`config.mk`:
```
export PLATFORM = asap7
export DESIGN_NAME = html_char_stream_flat
export DESIGN_NICKNAME = d
export VERILOG_FILES = /design/src/rtl/html_pkg.sv /design/src/rtl/html_char_stream_if.sv /design/src/rtl/html_char_fifo.sv /design/src/rtl/html_char_stream.sv /design/src/flat_wrapper.sv
export SDC_FILE = /design/constraint.sdc
export NUM_CORES = 1
export LEC_CHECK = 0
export BUFFER_PORTS_ARGS = -buffer_cell BUFx4_ASAP7_75t_R
export CORE_MARGIN = 1.5
export CORE_UTILIZATION = 53
export CORNER = TC
export CTS_CLUSTER_DIAMETER = 20
export CTS_CLUSTER_SIZE = 30
export DETAILED_ROUTE_END_ITERATION = 7
export GPL_TIMING_DRIVEN = 0
export PLACE_DENSITY = 0.74
export SETUP_SLACK_MARGIN = 40.0
export SLEW_MARGIN = 20
export SYNTH_ARGS = -nofsm -noshare
export SYNTH_HDL_FRONTEND = slang
export SYNTH_SLANG_ARGS = --single-unit
```
`constraint.sdc`:
```
# times in ps, capacitances in fF
create_clock -name clock -period 440 [get_ports clock]
set_clock_uncertainty 15 [all_clocks]
set_input_delay 44 -clock clock [delete_from_list [all_inputs] [get_ports clock]]
set_output_delay 44 -clock clock [all_outputs]
set_load 2 [all_outputs]
```
`src/rtl/html_pkg.sv`:
```
// html_pkg: definitions shared by the HTML character streamer.
//   CHAR_BITS : default character width used by the streamer, its FIFO and its interface
//   state_e   : controller state encoding (IDLE=0, FETCH=1, DRAIN=2, DONE=3)
package html_pkg;

    localparam int CHAR_BITS = 8;

    typedef enum logic [1:0] {
        IDLE  = 2'd0,
        FETCH = 2'd1,
        DRAIN = 2'd2,
        DONE  = 2'd3
    } state_e;

endpackage

```
`src/rtl/html_char_stream_if.sv`:
```
// html_char_stream_if: source-memory read bus and character output stream.
//   mem_req/mem_addr       : read request and address (streamer -> memory)
//   mem_rvalid/mem_rdata   : read-return strobe and data (memory -> streamer)
//   char_out/char_valid    : FIFO head and its valid flag (streamer -> consumer)
//   char_ready             : consumer accepts char_out when high with char_valid
//   peek_char/peek_valid   : entry after the head; only when HTML_PEEK_EN is defined
// master = streamer side, slave = memory/consumer side.
interface html_char_stream_if import html_pkg::*; #(
    parameter int CHAR_W = CHAR_BITS,
    parameter int ADDR_W = 16
);
    logic              mem_req;
    logic [ADDR_W-1:0] mem_addr;
    logic              mem_rvalid;
    logic [CHAR_W-1:0] mem_rdata;
    logic [CHAR_W-1:0] char_out;
    logic              char_valid;
    logic              char_ready;
`ifdef HTML_PEEK_EN
    logic [CHAR_W-1:0] peek_char;
    logic              peek_valid;
`endif

    modport master (
        output mem_req, mem_addr, char_out, char_valid,
`ifdef HTML_PEEK_EN
        output peek_char, peek_valid,
`endif
        input  mem_rvalid, mem_rdata, char_ready
    );

    modport slave (
        input  mem_req, mem_addr, char_out, char_valid,
`ifdef HTML_PEEK_EN
        input  peek_char, peek_valid,
`endif
        output mem_rvalid, mem_rdata, char_ready
    );

endinterface

```
`src/rtl/html_char_fifo.sv`:
```
// html_char_fifo: DEPTH-entry character FIFO without bypass (a push into an
// empty FIFO becomes visible on the following cycle).
//   clock, state_enable : clock and asynchronous active-low reset
//   flush               : empties the FIFO (pointers and count only)
//   push, push_data     : write request and data
//   pop                 : read request (ignored when empty)
//   full, empty, count  : occupancy status
//   head                : oldest entry, forced to zero while empty
//   next                : entry after the head, zero unless count >= 2
//                         (port present only when HTML_PEEK_EN is defined)
module html_char_fifo import html_pkg::*; #(
    parameter int CHAR_W = CHAR_BITS,
    parameter int DEPTH  = 8
) (
    input  logic                   clock,
    input  logic                   state_enable,
    input  logic                   flush,
    input  logic                   push,
    input  logic [CHAR_W-1:0]      push_data,
    input  logic                   pop,
    output logic                   full,
    output logic                   empty,
    output logic [$clog2(DEPTH):0] count,
    output logic [CHAR_W-1:0]      head
`ifdef HTML_PEEK_EN
    ,
    output logic [CHAR_W-1:0]      next
`endif
);

    localparam int PTR_W = $clog2(DEPTH);
    localparam int CNT_W = PTR_W + 1;

    logic [CHAR_W-1:0] mem_q [DEPTH];
    logic [PTR_W-1:0]  wr_ptr_q;
    logic [PTR_W-1:0]  rd_ptr_q;
    logic [CNT_W-1:0]  count_q;
    logic              do_push;
    logic              do_pop;

    assign empty = (count_q == '0);
    assign full  = (count_q == CNT_W'(DEPTH));
    assign count = count_q;

    // A push while full is accepted only when a pop frees the slot in the same cycle.
    assign do_pop  = pop && !empty;
    assign do_push = push && !flush && (!full || do_pop);

    always_ff @(posedge clock or negedge state_enable) begin
        if (!state_enable) begin
            wr_ptr_q <= '0;
            rd_ptr_q <= '0;
            count_q  <= '0;
        end else if (flush) begin
            wr_ptr_q <= '0;
            rd_ptr_q <= '0;
            count_q  <= '0;
        end else begin
            if (do_push) wr_ptr_q <= wr_ptr_q + PTR_W'(1);
            if (do_pop)  rd_ptr_q <= rd_ptr_q + PTR_W'(1);
            case ({do_push, do_pop})
                2'b10:   count_q <= count_q + CNT_W'(1);
                2'b01:   count_q <= count_q - CNT_W'(1);
                default: count_q <= count_q;
            endcase
        end
    end

    // Storage is data only; validity comes from the pointers and count.
    always_ff @(posedge clock) begin
        if (do_push) mem_q[wr_ptr_q] <= push_data;
    end

    assign head = empty ? '0 : mem_q[rd_ptr_q];

`ifdef HTML_PEEK_EN
    assign next = (count_q >= CNT_W'(2)) ? mem_q[rd_ptr_q + PTR_W'(1)] : '0;
`endif

endmodule

```
`src/rtl/html_char_stream.sv`:
```
// html_char_stream: reads a zero-terminated or length-bounded character string
// from a source memory and streams it to a consumer through a small FIFO.
//   clock        : single clock, rising edge
//   state_enable : asynchronous active-low reset (release synchronised externally)
//   start        : one-cycle pulse, honoured only in IDLE or DONE
//   base_addr    : first source address, sampled on start
//   length       : maximum characters to read, sampled on start
//   has_finished : high in DONE
//   busy         : high in FETCH or DRAIN
//   bus          : memory read bus and character stream (html_char_stream_if.master)
// Defining HTML_PEEK_EN adds bus.peek_char/bus.peek_valid for two-character lookahead.
module html_char_stream import html_pkg::*; #(
    parameter int CHAR_W = CHAR_BITS,
    parameter int ADDR_W = 16,
    parameter int DEPTH  = 8
) (
    input  logic              clock,
    input  logic              state_enable,
    input  logic              start,
    input  logic [ADDR_W-1:0] base_addr,
    input  logic [ADDR_W-1:0] length,
    output logic              has_finished,
    output logic              busy,
    html_char_stream_if.master bus
);

    localparam int CNT_W = $clog2(DEPTH) + 1;

    state_e            state_q, state_d;
    logic [ADDR_W-1:0] addr_q, addr_d;
    logic [ADDR_W-1:0] remaining_q, remaining_d;
    logic              outstanding_q, outstanding_d;

    logic              mem_req;
    logic              flush;
    logic              push;
    logic              pop;
    logic              full;
    logic              empty;
    logic [CNT_W-1:0]  count;
    logic [CHAR_W-1:0] head;
    logic              rvalid_acc;
    logic              room;

    // Read data is only meaningful against our own outstanding request;
    // stray strobes (e.g. a late return after reset) are dropped here.
    assign rvalid_acc = outstanding_q && bus.mem_rvalid;

    // Space is reserved for an in-flight read so a return can always be pushed.
    assign room = !full && ((count + CNT_W'(outstanding_q)) < CNT_W'(DEPTH));

    assign pop = !empty && bus.char_ready;

    always_comb begin
        state_d       = state_q;
        addr_d        = addr_q;
        remaining_d   = remaining_q;
        outstanding_d = outstanding_q;
        mem_req       = 1'b0;
        flush         = 1'b0;
        push          = 1'b0;
        case (state_q)
            IDLE, DONE: begin
                if (start) begin
                    state_d       = FETCH;
                    flush         = 1'b1;
                    addr_d        = base_addr;
                    remaining_d   = length;
                    outstanding_d = 1'b0;
                end
            end
            FETCH: begin
                if (rvalid_acc) begin
                    outstanding_d = 1'b0;
                    if (bus.mem_rdata == '0) begin
                        // Terminator: nothing more is read, whatever length allowed.
                        remaining_d = '0;
                        state_d     = DRAIN;
                    end else begin
                        push = 1'b1;
                    end
                end else if (!outstanding_q && (remaining_q == '0)) begin
                    state_d = DRAIN;
                end else if (!outstanding_q && room) begin
                    mem_req       = 1'b1;
                    outstanding_d = 1'b1;
                    addr_d        = addr_q + ADDR_W'(1);
                    remaining_d   = remaining_q - ADDR_W'(1);
                end
            end
            DRAIN: begin
                if (empty) state_d = DONE;
            end
            default: state_d = IDLE;
        endcase
    end

    always_ff @(posedge clock or negedge state_enable) begin
        if (!state_enable) begin
            state_q       <= IDLE;
            addr_q        <= '0;
            remaining_q   <= '0;
            outstanding_q <= 1'b0;
        end else begin
            state_q       <= state_d;
            addr_q        <= addr_d;
            remaining_q   <= remaining_d;
            outstanding_q <= outstanding_d;
        end
    end

`ifdef HTML_PEEK_EN
    logic [CHAR_W-1:0] next_char;
`endif

    html_char_fifo #(
        .CHAR_W (CHAR_W),
        .DEPTH  (DEPTH)
    ) u_fifo (
        .clock        (clock),
        .state_enable (state_enable),
        .flush        (flush),
        .push         (push),
        .push_data    (bus.mem_rdata),
        .pop          (pop),
        .full         (full),
        .empty        (empty),
        .count        (count),
        .head         (head)
`ifdef HTML_PEEK_EN
        ,
        .next         (next_char)
`endif
    );

    assign bus.mem_req    = mem_req;
    assign bus.mem_addr   = addr_q;
    assign bus.char_out   = head;
    assign bus.char_valid = !empty;
    assign has_finished   = (state_q == DONE);
    assign busy           = (state_q == FETCH) || (state_q == DRAIN);

`ifdef HTML_PEEK_EN
    assign bus.peek_char  = next_char;
    assign bus.peek_valid = (count >= CNT_W'(2));
`endif

endmodule

```
`src/flat_wrapper.sv`:
```
// flat-port wrapper written by rule: the top's interface ports become plain ports
module html_char_stream_flat import html_pkg::*;
#(
    parameter int CHAR_W = CHAR_BITS,
    parameter int ADDR_W = 16,
    parameter int DEPTH  = 8
)
  (clock, state_enable, start, base_addr, length, has_finished, busy, bus_mem_req, bus_mem_addr, bus_char_out, bus_char_valid, bus_mem_rvalid, bus_mem_rdata, bus_char_ready);
  html_char_stream_if #(.CHAR_W(CHAR_W), .ADDR_W(ADDR_W)) bus_i ();
  input  logic clock;
  input  logic state_enable;
  input  logic start;
  input  logic [ADDR_W-1:0] base_addr;
  input  logic [ADDR_W-1:0] length;
  output logic has_finished;
  output logic busy;
  output wire logic [$bits(bus_i.mem_req)-1:0] bus_mem_req;
  output wire logic [$bits(bus_i.mem_addr)-1:0] bus_mem_addr;
  output wire logic [$bits(bus_i.char_out)-1:0] bus_char_out;
  output wire logic [$bits(bus_i.char_valid)-1:0] bus_char_valid;
  input wire logic [$bits(bus_i.mem_rvalid)-1:0] bus_mem_rvalid;
  input wire logic [$bits(bus_i.mem_rdata)-1:0] bus_mem_rdata;
  input wire logic [$bits(bus_i.char_ready)-1:0] bus_char_ready;
  assign bus_mem_req = bus_i.mem_req;
  assign bus_mem_addr = bus_i.mem_addr;
  assign bus_char_out = bus_i.char_out;
  assign bus_char_valid = bus_i.char_valid;
  assign bus_i.mem_rvalid = bus_mem_rvalid;
  assign bus_i.mem_rdata = bus_mem_rdata;
  assign bus_i.char_ready = bus_char_ready;
  html_char_stream #(.CHAR_W(CHAR_W), .ADDR_W(ADDR_W), .DEPTH(DEPTH)) u_core (.clock(clock), .state_enable(state_enable), .start(start), .base_addr(base_addr), .length(length), .has_finished(has_finished), .busy(busy), .bus(bus_i));
endmodule
```
Word-level counts from Yosys, hierarchy flattened
Memory sizes are Yosys's and may differ from the RTL's.
Cells that the tools add are included.
{"block": "totals", "elab_cells": 98, "mem_bits_ro": 0, "out_inout_bits": 28, "input_bits": 45, "ff_bits": 45, "memories": 1, "latchBits": 0, "ramBits": 64}
{"block": "classes", "n_bitwise": 0, "reduce_logical": 27, "n_shift": 0, "n_lt_le_gt_ge": 1, "n_addsub": 7, "n_mul": 0, "eq_ne": 15, "n_mux": 40, "div": 0}
{"name": "u_core.u_fifo.mem_q", "depth": 8, "word_bits": 8, "read_ports": 1, "rd_ports_with_merged_regs": 0, "write_ports": 1, "line": "html_char_fifo.sv:34", "text": "logic [CHAR_W-1:0] mem_q [DEPTH];"}
{"operator": "16-bit 2-to-1 mux", "count": 9}
{"operator": "16-bit one-hot mux with 2 select lines", "count": 2}
{"operator": "16-bit by 1-bit adder with 16-bit output, second input constant", "count": 1}
{"operator": "16-bit logical NOT", "count": 1}
{"operator": "16-bit by 1-bit subtractor with 16-bit output, second input constant", "count": 1}
{"operator": "1-bit 2-to-1 mux", "count": 15}
{"operator": "3-bit 2-to-1 mux", "count": 4}
{"operator": "2-bit 2-to-1 mux", "count": 5}
{"operator": "5-bit AND reduction", "count": 2}
{"operator": "1-bit logical AND", "count": 8}
{"operator": "8-bit logical NOT", "count": 1}
{"operator": "8-bit 2-to-1 mux", "count": 1}
{"operator": "4-bit one-hot mux with 2 select lines", "count": 1}
{"operator": "4-bit AND reduction", "count": 2}
{"operator": "3-bit by 1-bit adder with 3-bit output, second input constant", "count": 2}
{"operator": "2-bit equality test, second input constant", "count": 3}
{"operator": "2-bit inequality test, second input constant", "count": 3}
{"operator": "3-bit by 1-bit inequality test with 1-bit output, second input constant", "count": 2}
{"operator": "2-bit one-hot mux with 3 select lines", "count": 1}
{"operator": "2-bit nonzero test", "count": 3}
{"operator": "4-bit by 1-bit adder with 4-bit output", "count": 1}
{"operator": "4-bit by 1-bit adder with 4-bit output, second input constant", "count": 1}
{"operator": "2-bit by 1-bit equality test with 1-bit output, second input constant", "count": 2}
{"operator": "4-bit equality test, second input constant", "count": 1}
{"operator": "13 further kinds", "count": 18}

Depth between registers and ports, before layout
Gate-level depths: netlist (run 1).
{"block": "depth", "depth_word": 9, "ltp_mapped": 9, "ltp_nobuf": 7}

Hierarchy
From an unflattened synthesis (run 1), not the netlist that was laid out.
{"block": "unflattened", "hier_cells": 723, "area_unflattened_um2": 93.574}
{"mod": "html_char_fifo", "seq_area_each_um2": 22.453, "cells_each": 464, "area_each_um2": 58.422, "n_inst": 1}
{"mod": "html_char_stream", "seq_area_each_um2": 13.268, "cells_each": 259, "area_each_um2": 35.152, "n_inst": 1}

Least setup slack after synthesis (run 1)
OpenSTA, ideal clock, no wires.
{"block": "synth_path", "kind": "flip-flop to flip-flop", "startpoint": "register u_core.u_fifo.count_q[0] (netlist: u_core.u_fifo.count[0])", "endpoint": "register u_core.u_fifo.count_q[1] (netlist: u_core.u_fifo.count[1])", "synth_period_minus_slack_ps": 330.7, "setup_time_ps": 27.6, "n_path_buf": 0, "t_required_ps": 397.4, "path_stages_with_launch": 8, "slack_ps": 109.3, "arrival_time_ps": 288.0, "path_cell_list": "DFFASRHQNx1 > AND4x1 > OR2x2 > AO21x1 > FAx1 > NAND2x1 > AO21x1 > OAI21x1"}
{"block": "synth_between", "elab_chain_len": 9, "elab_cells_between_ends": 15, "cone_classes": "add/sub: 2; eq/ne: 3; mux: 2; reduce/logical: 8"}
{"element": "start: declaration", "line": "html_char_fifo.sv:37", "text": "logic [CNT_W-1:0] count_q;"}
{"element": "start signal: assignment", "line": "html_char_fifo.sv:62", "text": "2'b10: count_q <= count_q + CNT_W'(1);"}
{"element": "start signal: assignment", "line": "html_char_fifo.sv:63", "text": "2'b01: count_q <= count_q - CNT_W'(1);"}
{"element": "start signal: assignment", "line": "html_char_fifo.sv:64", "text": "default: count_q <= count_q;"}
{"element": "4-bit logical NOT", "line": "html_char_fifo.sv:41", "text": "assign empty = (count_q == '0);"}
{"element": "1-bit logical NOT", "line": "html_char_fifo.sv:46, html_char_stream.sv:52"}
{"element": "1-bit logical AND", "line": "html_char_stream.sv:52", "text": "assign pop = !empty && bus.char_ready;"}
{"element": "1-bit logical AND", "line": "html_char_fifo.sv:46", "text": "assign do_pop = pop && !empty;"}
{"element": "1-bit logical OR", "line": "html_char_fifo.sv:47", "text": "assign do_push = push && !flush && (!full || do_pop);"}
{"element": "1-bit logical AND", "line": "html_char_fifo.sv:47"}
{"element": "2-bit by 1-bit equality test with 1-bit output / 2-bit equality test (equally long branches)", "line": "html_char_fifo.sv:61", "text": "case ({do_push, do_pop})"}
{"element": "4-bit one-hot mux with 2 select lines", "line": "html_char_fifo.sv:61"}
{"element": "4-bit 2-to-1 mux", "line": "html_char_fifo.sv:54", "text": "end else if (flush) begin"}
Several ways; a longest one is shown, not always the timed one.
A chain may end at the register's enable or synchronous reset.

Final worst setup path (run 1)
{"block": "layout_path", "startpoint": "register u_core.remaining_q[11]", "endpoint": "output port bus_mem_req"}
{"block": "layout_between", "elab_chain_len": 5}
{"element": "start: declaration", "line": "html_char_stream.sv:31", "text": "logic [ADDR_W-1:0] remaining_q, remaining_d;"}
{"element": "start signal: assignment", "line": "html_char_stream.sv:107", "text": "remaining_q <= remaining_d;"}
{"element": "16-bit logical NOT", "line": "html_char_stream.sv:82", "text": "end else if (!outstanding_q && (remaining_q == '0)) begin"}
{"element": "1-bit logical AND", "line": "html_char_stream.sv:82"}
{"element": "1-bit 2-to-1 mux", "line": "html_char_stream.sv:82"}
{"element": "1-bit 2-to-1 mux", "line": "html_char_stream.sv:73", "text": "if (rvalid_acc) begin"}
{"element": "1-bit 2-to-1 mux", "line": "html_char_stream.sv:62", "text": "case (state_q)"}
{"element": "end: declaration", "line": "flat_wrapper.sv:17", "text": "output wire logic [$bits(bus_i.mem_req)-1:0] bus_mem_req;"}
Every way passes these cells.

==> flow_summary.toml, run 1 <==
[outcome]
status = "complete, no violations"

[layout]
fin_nets = 926
fillCellCount = 914
layout_common_cells = "NAND2x1, INVx1, OA21x2, BUFx4, DFFHQNx1"
antennaDiodeCount = 0
final_common_cell = "NAND2x1"
fin_util_pct = 64.19
drive_gt1_share_pct = 37.51
layout.cells.non_filler = 981
area_growth_pct = 17.52

[route]
routed_via_density = 7.389
ant_nets = 0
dr.pass1.iters = 3
drt-initial-drc-count = 186
wl_m4_um = 182
wl_mm = 2.111
drc = 0
vias = 7249
wl_per_cell_um = 2.152
m3_length_mm = 1.109
routedLengthm2_um = 769

[place]
place_ws_ps = 74.97
gp_congestion = 0.5488
hpwl_mm = 1.537
dp_cells = 924
port_buffers = 64

[timing]
setup_slack_ps = 49.57
rsz0062_at_grt = "false"
tns_ps = 0
hold_viol = 0
fin_crit_sh_pct = 88.73
worst_pin_slew_ps = 211.2
final_max_slew_viol_count = 0
setup_viol = 0
period_minus_slack_ps = 390.4
fmax_mhz = 2561
maxSlewHeadroom_pct = 34.00

[grt]
grt_pass1_vias = 6620
grt_max_degree = 46
track_usage_pct = 9.582
grt_first_pass_wirelength_mm = 3.299
overflow = 0

[clock_tree]
max-clock-path-buffers = 2
h-tree-depth = 3
clkLatencyLatePin_ps = 69
cts_buffers = 9
cts_sinks = 109
clock-root-buffer = "BUFx4"
cts_tree = "done"
clk_pin_slew_ps = 32

[setup_path]
critPathCaptureType = "output pin"
cp_common_cell = "AND4x1"
cp_slowest_stage_delay_ps = 70
slowest_stage = "DFFASRHQNx1"
crit_fanout = 10
worstSetupPathType = "reg2out"
reg2reg_depth = 7
worstPathCellList = "AND4x1 > AND4x1 > AO21x2 > BUFx3 > INVx1 > BUFx4"
critical_path_arrival_ps = 331
crit_required_ps = 381
critPathLaunchType = "flop"
rrSetupSlack_ps = 75

[floorplanning]
fp.dieH_um = 16.32
dieArea_um2 = 266.3
die_w_um = 16.32
io_pins = 73
initial_utilization_pct = 54.62
rows = 48
core_area_um2 = 172.2

[worst_hold_path]
hp-class = "in2reg"
holdPathStages = 3

[power_and_ir_drop]
p_leak_uw = 0.08847
total_power_uw = 1853
max-vdd-ir-drop_uv = 4395
powerDensity_nw_per_um2 = 16770

[logic_synthesis]
syn_avg_cell_area_um2 = 0.1306
async_flop_share_pct = 41.28
synth-xor-area-share_pct = 1.023
synth_top_cell_by_area = "DFFHQNx1"
synth_top_area_share_pct = 19.85
synthTopCellsByArea = "DFFHQNx1, DFFASRHQNx1, NAND2x1"
synthesis.area_um2 = 94.03
yosys.area_share.simple_pct = 24.76
synthCells = 720
synth_comb_area_leader = "compound AO/OA/AOI/OAI gates"
yosysSeqAreaShare_pct = 37.99
ys_seq_elements = 109
ys.flop_type = "DFFHQNx1"
ys_types = 43
synth_fa_ha_area_share_pct = 0.3566
synth.yosys.warnings = 1
synth-compound-area-share_pct = 25.10

[job]
drv_cap = 0
## worst max-delay path: cells and delay by family (launching register included)
family | cells | cell delay, ps
AND/OR/NAND/NOR | 2 | 89
flip-flops | 1 | 70
buffers and inverters | 3 | 67
AO/OA/AOI/OAI | 1 | 34
## sequential cells by signal, summed over array words and instances, names as in the netlist
signal / cells
u_core.bus.mem_addr: 16
u_core.outstanding_q: 1
u_core.remaining_q: 16
u_core.state_q: 2
u_core.u_fifo.count: 4
u_core.u_fifo.mem_q: 64
u_core.u_fifo.rd_ptr_q: 3
u_core.u_fifo.wr_ptr_q: 3
## routing by layer
metal  vias to the layer above  track usage (%)  share of wire (%)
M1                        2779                -                  -
M2                        4009            20.42                 36
M3                         420            20.97                 53
M4                          41            2.702                8.6
M5                           0            2.092                2.4
M6                           0                0                  0
M7                           -                0                  0
## cell families after synthesis
kind of cell,Yosys count
fa+ha+maj,2
flops,109
simple gates,254
xor+xnor,6
compound gates,205
other cells,1
buf+inv,143
## where the power goes
part	switching, µW	internal [µW]
combinational	499	573
clock	101	76.0
sequential	115	489
total	715	1140
## synth_stat cells (4+ instances only)
cell and count:
AND4x1 10, OA211x2 33, AO22x1 25, NAND2x1 108, BUFx6f 8, BUFx2 31, XNOR2x2 5, AND5x1 4
DFFASRHQNx1 45, AND3x1 27, OR5x1 11, OR4x1 13, AND2x2 14, AO32x1 18, INVx1 82, NOR2x1 15
BUFx3 13, OA21x2 74, AOI21x1 9, OR3x1 42, DFFHQNx1 64, AO22x2 9, OAI21x1 11, BUFx12f 6
AO21x1 15, OR2x2 5
## stage by stage
step | area (µm²) | hold WS, ps
3_5_place_dp | 105.3 | 49.89
5_1_grt | 110.5 | 0.1268
4_1_cts | 109.5 | 0.1952
2_1_floorplan | 95.95 | 7.837
6_report | 110.5 | 4.601
3_3_place_gp | 105.3 | 50.01
## final timing paths
path / endpoint / from
worst max-delay path: bus_mem_req / u_core.remaining_q[11]$_DFFE_PN0P_
worst min-delay path: u_core.bus.mem_addr[8]$_DFFE_PN0P_ / base_addr[8]
worst max register to register: u_core.u_fifo.count[2]$_DFFE_PN0P_ / u_core.u_fifo.count[0]$_DFFE_PN0P_
worst min register to register: u_core.u_fifo.mem_q[1][5]$_DFFE_PP_ / u_core.u_fifo.mem_q[1][5]$_DFFE_PP_
max in group asynchronous: u_core.u_fifo.rd_ptr_q[0]$_DFFE_PN0P_ / state_enable
min in group asynchronous: u_core.bus.mem_addr[8]$_DFFE_PN0P_ / state_enable
## area by class of cell
cell class / instances / area (µm²) / share of cell area [%]
plain buffers: 59 / 6.357 / 5.753
clock buffers: 12 / 1.633 / 1.478
clock inverters: 4 / 0.3499 / 0.3167
inverters: 84 / 3.820 / 3.457
multi-input cells: 467 / 48.20 / 43.62
flip-flops and latches: 109 / 35.72 / 32.33
well taps: 96 / 2.799 / 2.533
tie cells: 45 / 1.968 / 1.781
repair buffers: 105 / 9.652 / 8.735
## timing repair
| item | CTS | global route |
|---|---|---|
| setup endpoints to repair | 9 | 9 |
| hold buffers | 23 | 9 |
| resized for setup | 4 | 2 |
| hold endpoints to repair | 122 | 9 |
| pin swaps | 0 | 1 |
| setup buffers | 5 | 4 |
| gates cloned | 0 | 0 |
Power figures use the tool's default switching activity.
==> run 2, diff against run 1 <==
--- a/config.mk
+++ b/config.mk
@@ -9,6 +9,7 @@
 export CORE_MARGIN = 1.5
 export CORE_UTILIZATION = 53
 export CORNER = TC
+export CTS_BUF_LIST = BUFx16f_ASAP7_75t_R
 export CTS_CLUSTER_DIAMETER = 20
 export CTS_CLUSTER_SIZE = 30
 export DETAILED_ROUTE_END_ITERATION = 7
==> flow_summary.toml, run 2 (synthesis gave the netlist of run 1 again) <==
[clock_tree]
clk_pin_slew_ps = 16
cts_tree = "done"
h-tree-depth = 3
clkLatencyLatePin_ps = 51
max-clock-path-buffers = 2
cts_sinks = 109
cts_buffers = 9
clock-root-buffer = "BUFx16f"

[timing]
setup_viol = 0
fmax_mhz = 2566
period_minus_slack_ps = 389.8
tns_ps = 0
fin_crit_sh_pct = 88.59
worst_pin_slew_ps = 120.0
rsz0062_at_grt = "false"
hold_viol = 0
hold_ws_ps = 8.410
final_max_slew_viol_count = 0
maxSlewHeadroom_pct = 62.49
setup_slack_ps = 50.22

[setup_path]
timing.rr.start = "u_core.u_fifo.count[0]$_DFFE_PN0P_"
critical_path_arrival_ps = 331
cp-startpoint = "u_core.remaining_q[1]$_DFFE_PN0P_"
critPathCaptureType = "output pin"
crit_fanout = 10
worstSetupPathType = "reg2out"
crit_required_ps = 381
reg2reg_depth = 7
critPathLaunchType = "flop"

[route]
wl_per_cell_um = 2.229
drc = 0
wl_m4_um = 185
ant_nets = 0
wl_mm = 2.104
vias = 7125
routed_via_density = 7.548
routedLengthm2_um = 757
drt-initial-drc-count = 136
m3_length_mm = 1.111
dr.pass1.iters = 3

[power_and_ir_drop]
pwr-share-seq_pct = 31.6
internal_power_uw = 1212
p_leak_uw = 0.08849
max-vdd-ir-drop_uv = 4052
clkPwrFrac_pct = 14.4
p_sw_share_pct = 37.51
powerDensity_nw_per_um2 = 17740
switchingPower_uw = 727.4
comb_power_share_pct = 54.0

[layout]
largest_reg_flops = 64
area_growth_pct = 16.25
final_common_cell = "NAND2x1"
layout_common_cells = "NAND2x1, INVx1, OA21x2, BUFx4, DFFHQNx1"
fin_nets = 889
drive_gt1_share_pct = 34.67
largest-register = "u_core.u_fifo.mem_q"
antennaDiodeCount = 0
fillCellCount = 920

[floorplanning]
rows = 48
io_pins = 73
initial_utilization_pct = 54.62
core_area_um2 = 172.2
dieArea_um2 = 266.3
fp.dieH_um = 16.32
die_w_um = 16.32

[place]
port_buffers = 64
hpwl_mm = 1.537
place_ws_ps = 74.97
gp_congestion = 0.5488

[grt]
grt_first_pass_wirelength_mm = 3.267
grt_pass1_vias = 6486
overflow = 0
track_usage_pct = 9.538
grt_max_degree = 46

[outcome]
status = "complete, no violations"

[job]
drv_cap = 0

[worst_hold_path]
hp-class = "in2async"
-- run 2: cell types whose count changed in the layout (fill, tap and decap cells not counted) --
cell,delta
BUFx24,-1
INVx3,+1
BUFx16f,+10
BUFx2,-29
BUFx4,-9
INVx1,+1
BUFx3,-8
BUFx6f,-1
BUFx10,-1
-- run 2: worst paths after layout --
check,endpoint,slack (ps)
setup / recovery,bus_mem_req,50
hold / removal,u_core.bus.mem_addr[8]$_DFFE_PN0P_,8
setup reg to reg,u_core.u_fifo.count[2]$_DFFE_PN0P_,76
hold reg to reg,u_core.u_fifo.mem_q[1][5]$_DFFE_PP_,51
max in group asynchronous,u_core.u_fifo.rd_ptr_q[1]$_DFFE_PN0P_,362
min in group clock,u_core.bus.mem_addr[1]$_DFFE_PN0P_,13
-- run 2: routing by layer --
| layer | vias up | GRT usage, % | part of all wire [%] |
|---|---|---|---|
| M3 | 443 | 20.78 | 53 |
| M2 | 3935 | 20.36 | 36 |
| M6 | 0 | 0 | 0 |
| M5 | 0 | 2.046 | 2.4 |
| M7 | - | 0 | 0 |
| M1 | 2705 | - | - |
| M4 | 42 | 2.805 | 8.8 |
-- run 2: timing repair --
item	in CTS	in global routing
setup endpoints to repair	1	9
cloned	0	0
hold buffers	1	0
gates resized for setup	1	0
setup buffers	0	3
endpoints found under the hold margin	4	0
-- run 2: power by group through the flow --
stage	Sequential, µW	Clock (µW)	Combinational (µW)
floorplan	604	0	834
global placement	618	0	1020
detailed placement	621	0	1030
CTS	615	281	1030
global route	619	290	1090
finish	612	280	1050
-- run 2: metrics by stage --
step / cell area (µm²) / instances / total power, µW / utilization [%]
6_report: 109.3 / 944 / 1939 / 63.49
5_1_grt: 109.3 / 944 / 1999 / 63.49
4_1_cts: 109.0 / 941 / 1930 / 63.34
3_5_place_dp: 105.3 / 924 / 1651 / 61.15
3_3_place_gp: 105.3 / 924 / 1636 / 61.15
2_1_floorplan: 95.95 / 764 / 1438 / -
-- run 2: worst max-delay path, stage by stage (launching register included) --
cell         delay (ps)
DFFASRHQNx1          73
AND4x1               43
AND4x1               42
AO21x2               39
BUFx2                39
INVx1                12
BUFx4                28
-- run 2: layout make-up --
class | count | area [µm²] | share of cell area [%]
clock buffer | 10 | 3.208 | 2.935
timing repair buffer | 68 | 6.867 | 6.283
multi-input combinational | 467 | 48.20 | 44.10
tap | 96 | 2.799 | 2.561
tie | 45 | 1.968 | 1.801
buffer | 59 | 6.255 | 5.722
inverter | 84 | 3.820 | 3.495
clock inverter | 6 | 0.4666 | 0.4268
sequential | 109 | 35.72 | 32.68
==> run 3, diff against run 2 <==
--- a/config.mk
+++ b/config.mk
@@ -19,4 +19,6 @@
 export SLEW_MARGIN = 20
 export SYNTH_ARGS = -nofsm -noshare
 export SYNTH_HDL_FRONTEND = slang
+export SYNTH_HIERARCHICAL = 1
+export SYNTH_MINIMUM_KEEP_SIZE = 0
 export SYNTH_SLANG_ARGS = --single-unit
==> flow_summary.toml, run 3 <==
[outcome]
status = "complete, no violations"

[layout]
largest-register = "u_core/u_fifo/mem_q"
largest_reg_flops = 64
antennaDiodeCount = 0
drive_gt1_share_pct = 36.96
fin_nets = 904
area_growth_pct = 17.75
layout_common_cells = "INVx1, BUFx4, DFFHQNx1, OA21x2"
final_common_cell = "INVx1"
fillCellCount = 929

[clock_tree]
cts_buffers = 9
clkLatencyLatePin_ps = 50
cts_tree = "done"
clk_pin_slew_ps = 14
cts_sinks = 109
h-tree-depth = 3
max-clock-path-buffers = 2
clock-root-buffer = "BUFx16f"

[setup_path]
critPathLaunchType = "flop"
critical_path_arrival_ps = 413
rrSetupSlack_ps = 40
crit_fanout = 9
crit_required_ps = 453
critPathCaptureType = "flop"
worstSetupPathType = "reg2reg"

[timing]
hold_viol = 0
final_max_slew_viol_count = 0
hold_ws_ps = 9.107
setup_slack_ps = 40.10
period_minus_slack_ps = 399.9
rsz0062_at_grt = "true"
fin_crit_sh_pct = 90.89
worst_pin_slew_ps = 114.8
maxSlewHeadroom_pct = 64.11
tns_ps = 0
fmax_mhz = 2501
setup_viol = 0

[power_and_ir_drop]
max-vdd-ir-drop_uv = 4915
p_leak_uw = 0.09724
powerDensity_nw_per_um2 = 15240

[route]
routed_via_density = 7.784
wl_per_cell_um = 2.285
vias = 7465
dr.pass1.iters = 4
drt-initial-drc-count = 200
ant_nets = 0
wl_mm = 2.191
drc = 0

[floorplanning]
io_pins = 73
core_area_um2 = 171.5
fp.dieH_um = 16.29
rows = 48
initial_utilization_pct = 54.57
die_w_um = 16.29
dieArea_um2 = 265.3

[grt]
overflow = 0
grt_pass1_vias = 6747
grt_max_degree = 46
grt_first_pass_wirelength_mm = 3.448
track_usage_pct = 9.974

[logic_synthesis]
ys_seq_elements = 109
ys.flop_type = "DFFHQNx1"
synth_top_cell_by_area = "DFFHQNx1"
synth_top_area_share_pct = 19.94
syn_avg_cell_area_um2 = 0.1294
synth.most_common_cell = "INVx1"
async_flop_share_pct = 41.28
ys_types = 47
ys_top_cells_by_count = "INVx1, DFFHQNx1, OA21x2"
synth.yosys.warnings = 34
synthCells = 723
synthTopCellsByArea = "DFFHQNx1, DFFASRHQNx1, OA21x2"
synthesis.area_um2 = 93.57
yosysSeqAreaShare_pct = 38.17

[place]
gp_congestion = 0.5901
place_ws_ps = 16.44
hpwl_mm = 1.582
port_buffers = 72

[worst_hold_path]
hp-class = "in2reg"

[job]
drv_cap = 0
==> run 3: where the power goes <==
group          leakage, µW  internal [µW]  switching, µW
clock              0.00558            161            118
combinational       0.0698            428            463
sequential          0.0219            431           78.4
==> run 3: final cells by class <==
class,count,area [µm²],area share (%)
flip-flops and latches,109,35.72,32.42
inverters,109,4.928,4.473
tie cells,45,1.968,1.786
clock buffers,10,3.208,2.911
clock inverters,6,0.4374,0.3970
well taps,96,2.799,2.541
plain buffers,45,4.345,3.943
multi-input cells,458,48.65,44.16
repair buffers,81,8.121,7.371
==> run 3: stage by stage <==
step	instances	total power, µW	cell area [µm²]	utilization [%]
4_1_cts	953	1668	109.6	63.94
2_1_floorplan	766	1200	95.56	-
5_1_grt	959	1731	110.2	64.26
6_report	959	1679	110.2	64.26
3_5_place_dp	934	1387	105.7	61.65
3_3_place_gp	934	1377	105.7	61.65
==> run 3: timing repair <==
item / in CTS / in global routing
pin swaps: 1 / 0
setup buffers: 2 / 6
gates resized for setup: 2 / 2
hold buffers: 1 / 0
setup endpoints to repair: 64 / 52
hold endpoints to repair: 5 / 0
==> run 3: worst max-delay path, cell delays in order (launching register included) <==
cell and delay [ps]:
DFFASRHQNx1 72, AND3x4 39, NAND2x2 16, INVx4 18, INVx2 13, AND2x4 25
INVx3 16, NOR2x1 22, OA21x2 28, FAx1 52, AO221x1 40, AOI221x1 18
==> run 3: path summary, 6_finish.rpt <==
path                                                      end  cells after the start                                from
setup / recovery           u_core/u_fifo/count[1]$_DFFE_PN0P_                     11  u_core/u_fifo/count[2]$_DFFE_PN0P_
hold / removal             u_core/remaining_q[14]$_DFFE_PN0P_                      3                          length[14]
setup reg to reg           u_core/u_fifo/count[1]$_DFFE_PN0P_                     11  u_core/u_fifo/count[2]$_DFFE_PN0P_
hold reg to reg             u_core/remaining_q[7]$_DFFE_PN0P_                      1   u_core/remaining_q[7]$_DFFE_PN0P_
max in group asynchronous  u_core/u_fifo/count[3]$_DFFE_PN0P_                      2                        state_enable
min in group asynchronous  u_core/bus.mem_addr[8]$_DFFE_PN0P_                      2                        state_enable
==> run 3: layer usage <==
layer	part of all wire [%]	GRT usage [%]	vias to the layer above	routed length, µm
M6	0	0	0	0
M7	0	0	-	0
M1	-	-	2795	-
M2	37	21.93	4077	804
M3	52	21.32	540	1129
M4	9.5	2.890	53	208
M5	2.2	1.947	0	49
==> run 3: logic make-up (layout without fill, tap and decap cells) <==
family,after synthesis,count (layout),share of synthesized area [%]
buf+inv,154,251,9.801
flops,109,109,38.17
xor+xnor,3,3,0.5298
simple gates,219,219,22.90
other cells,2,45,0.09349
compound gates,234,234,28.14
fa+ha+maj,2,2,0.3584
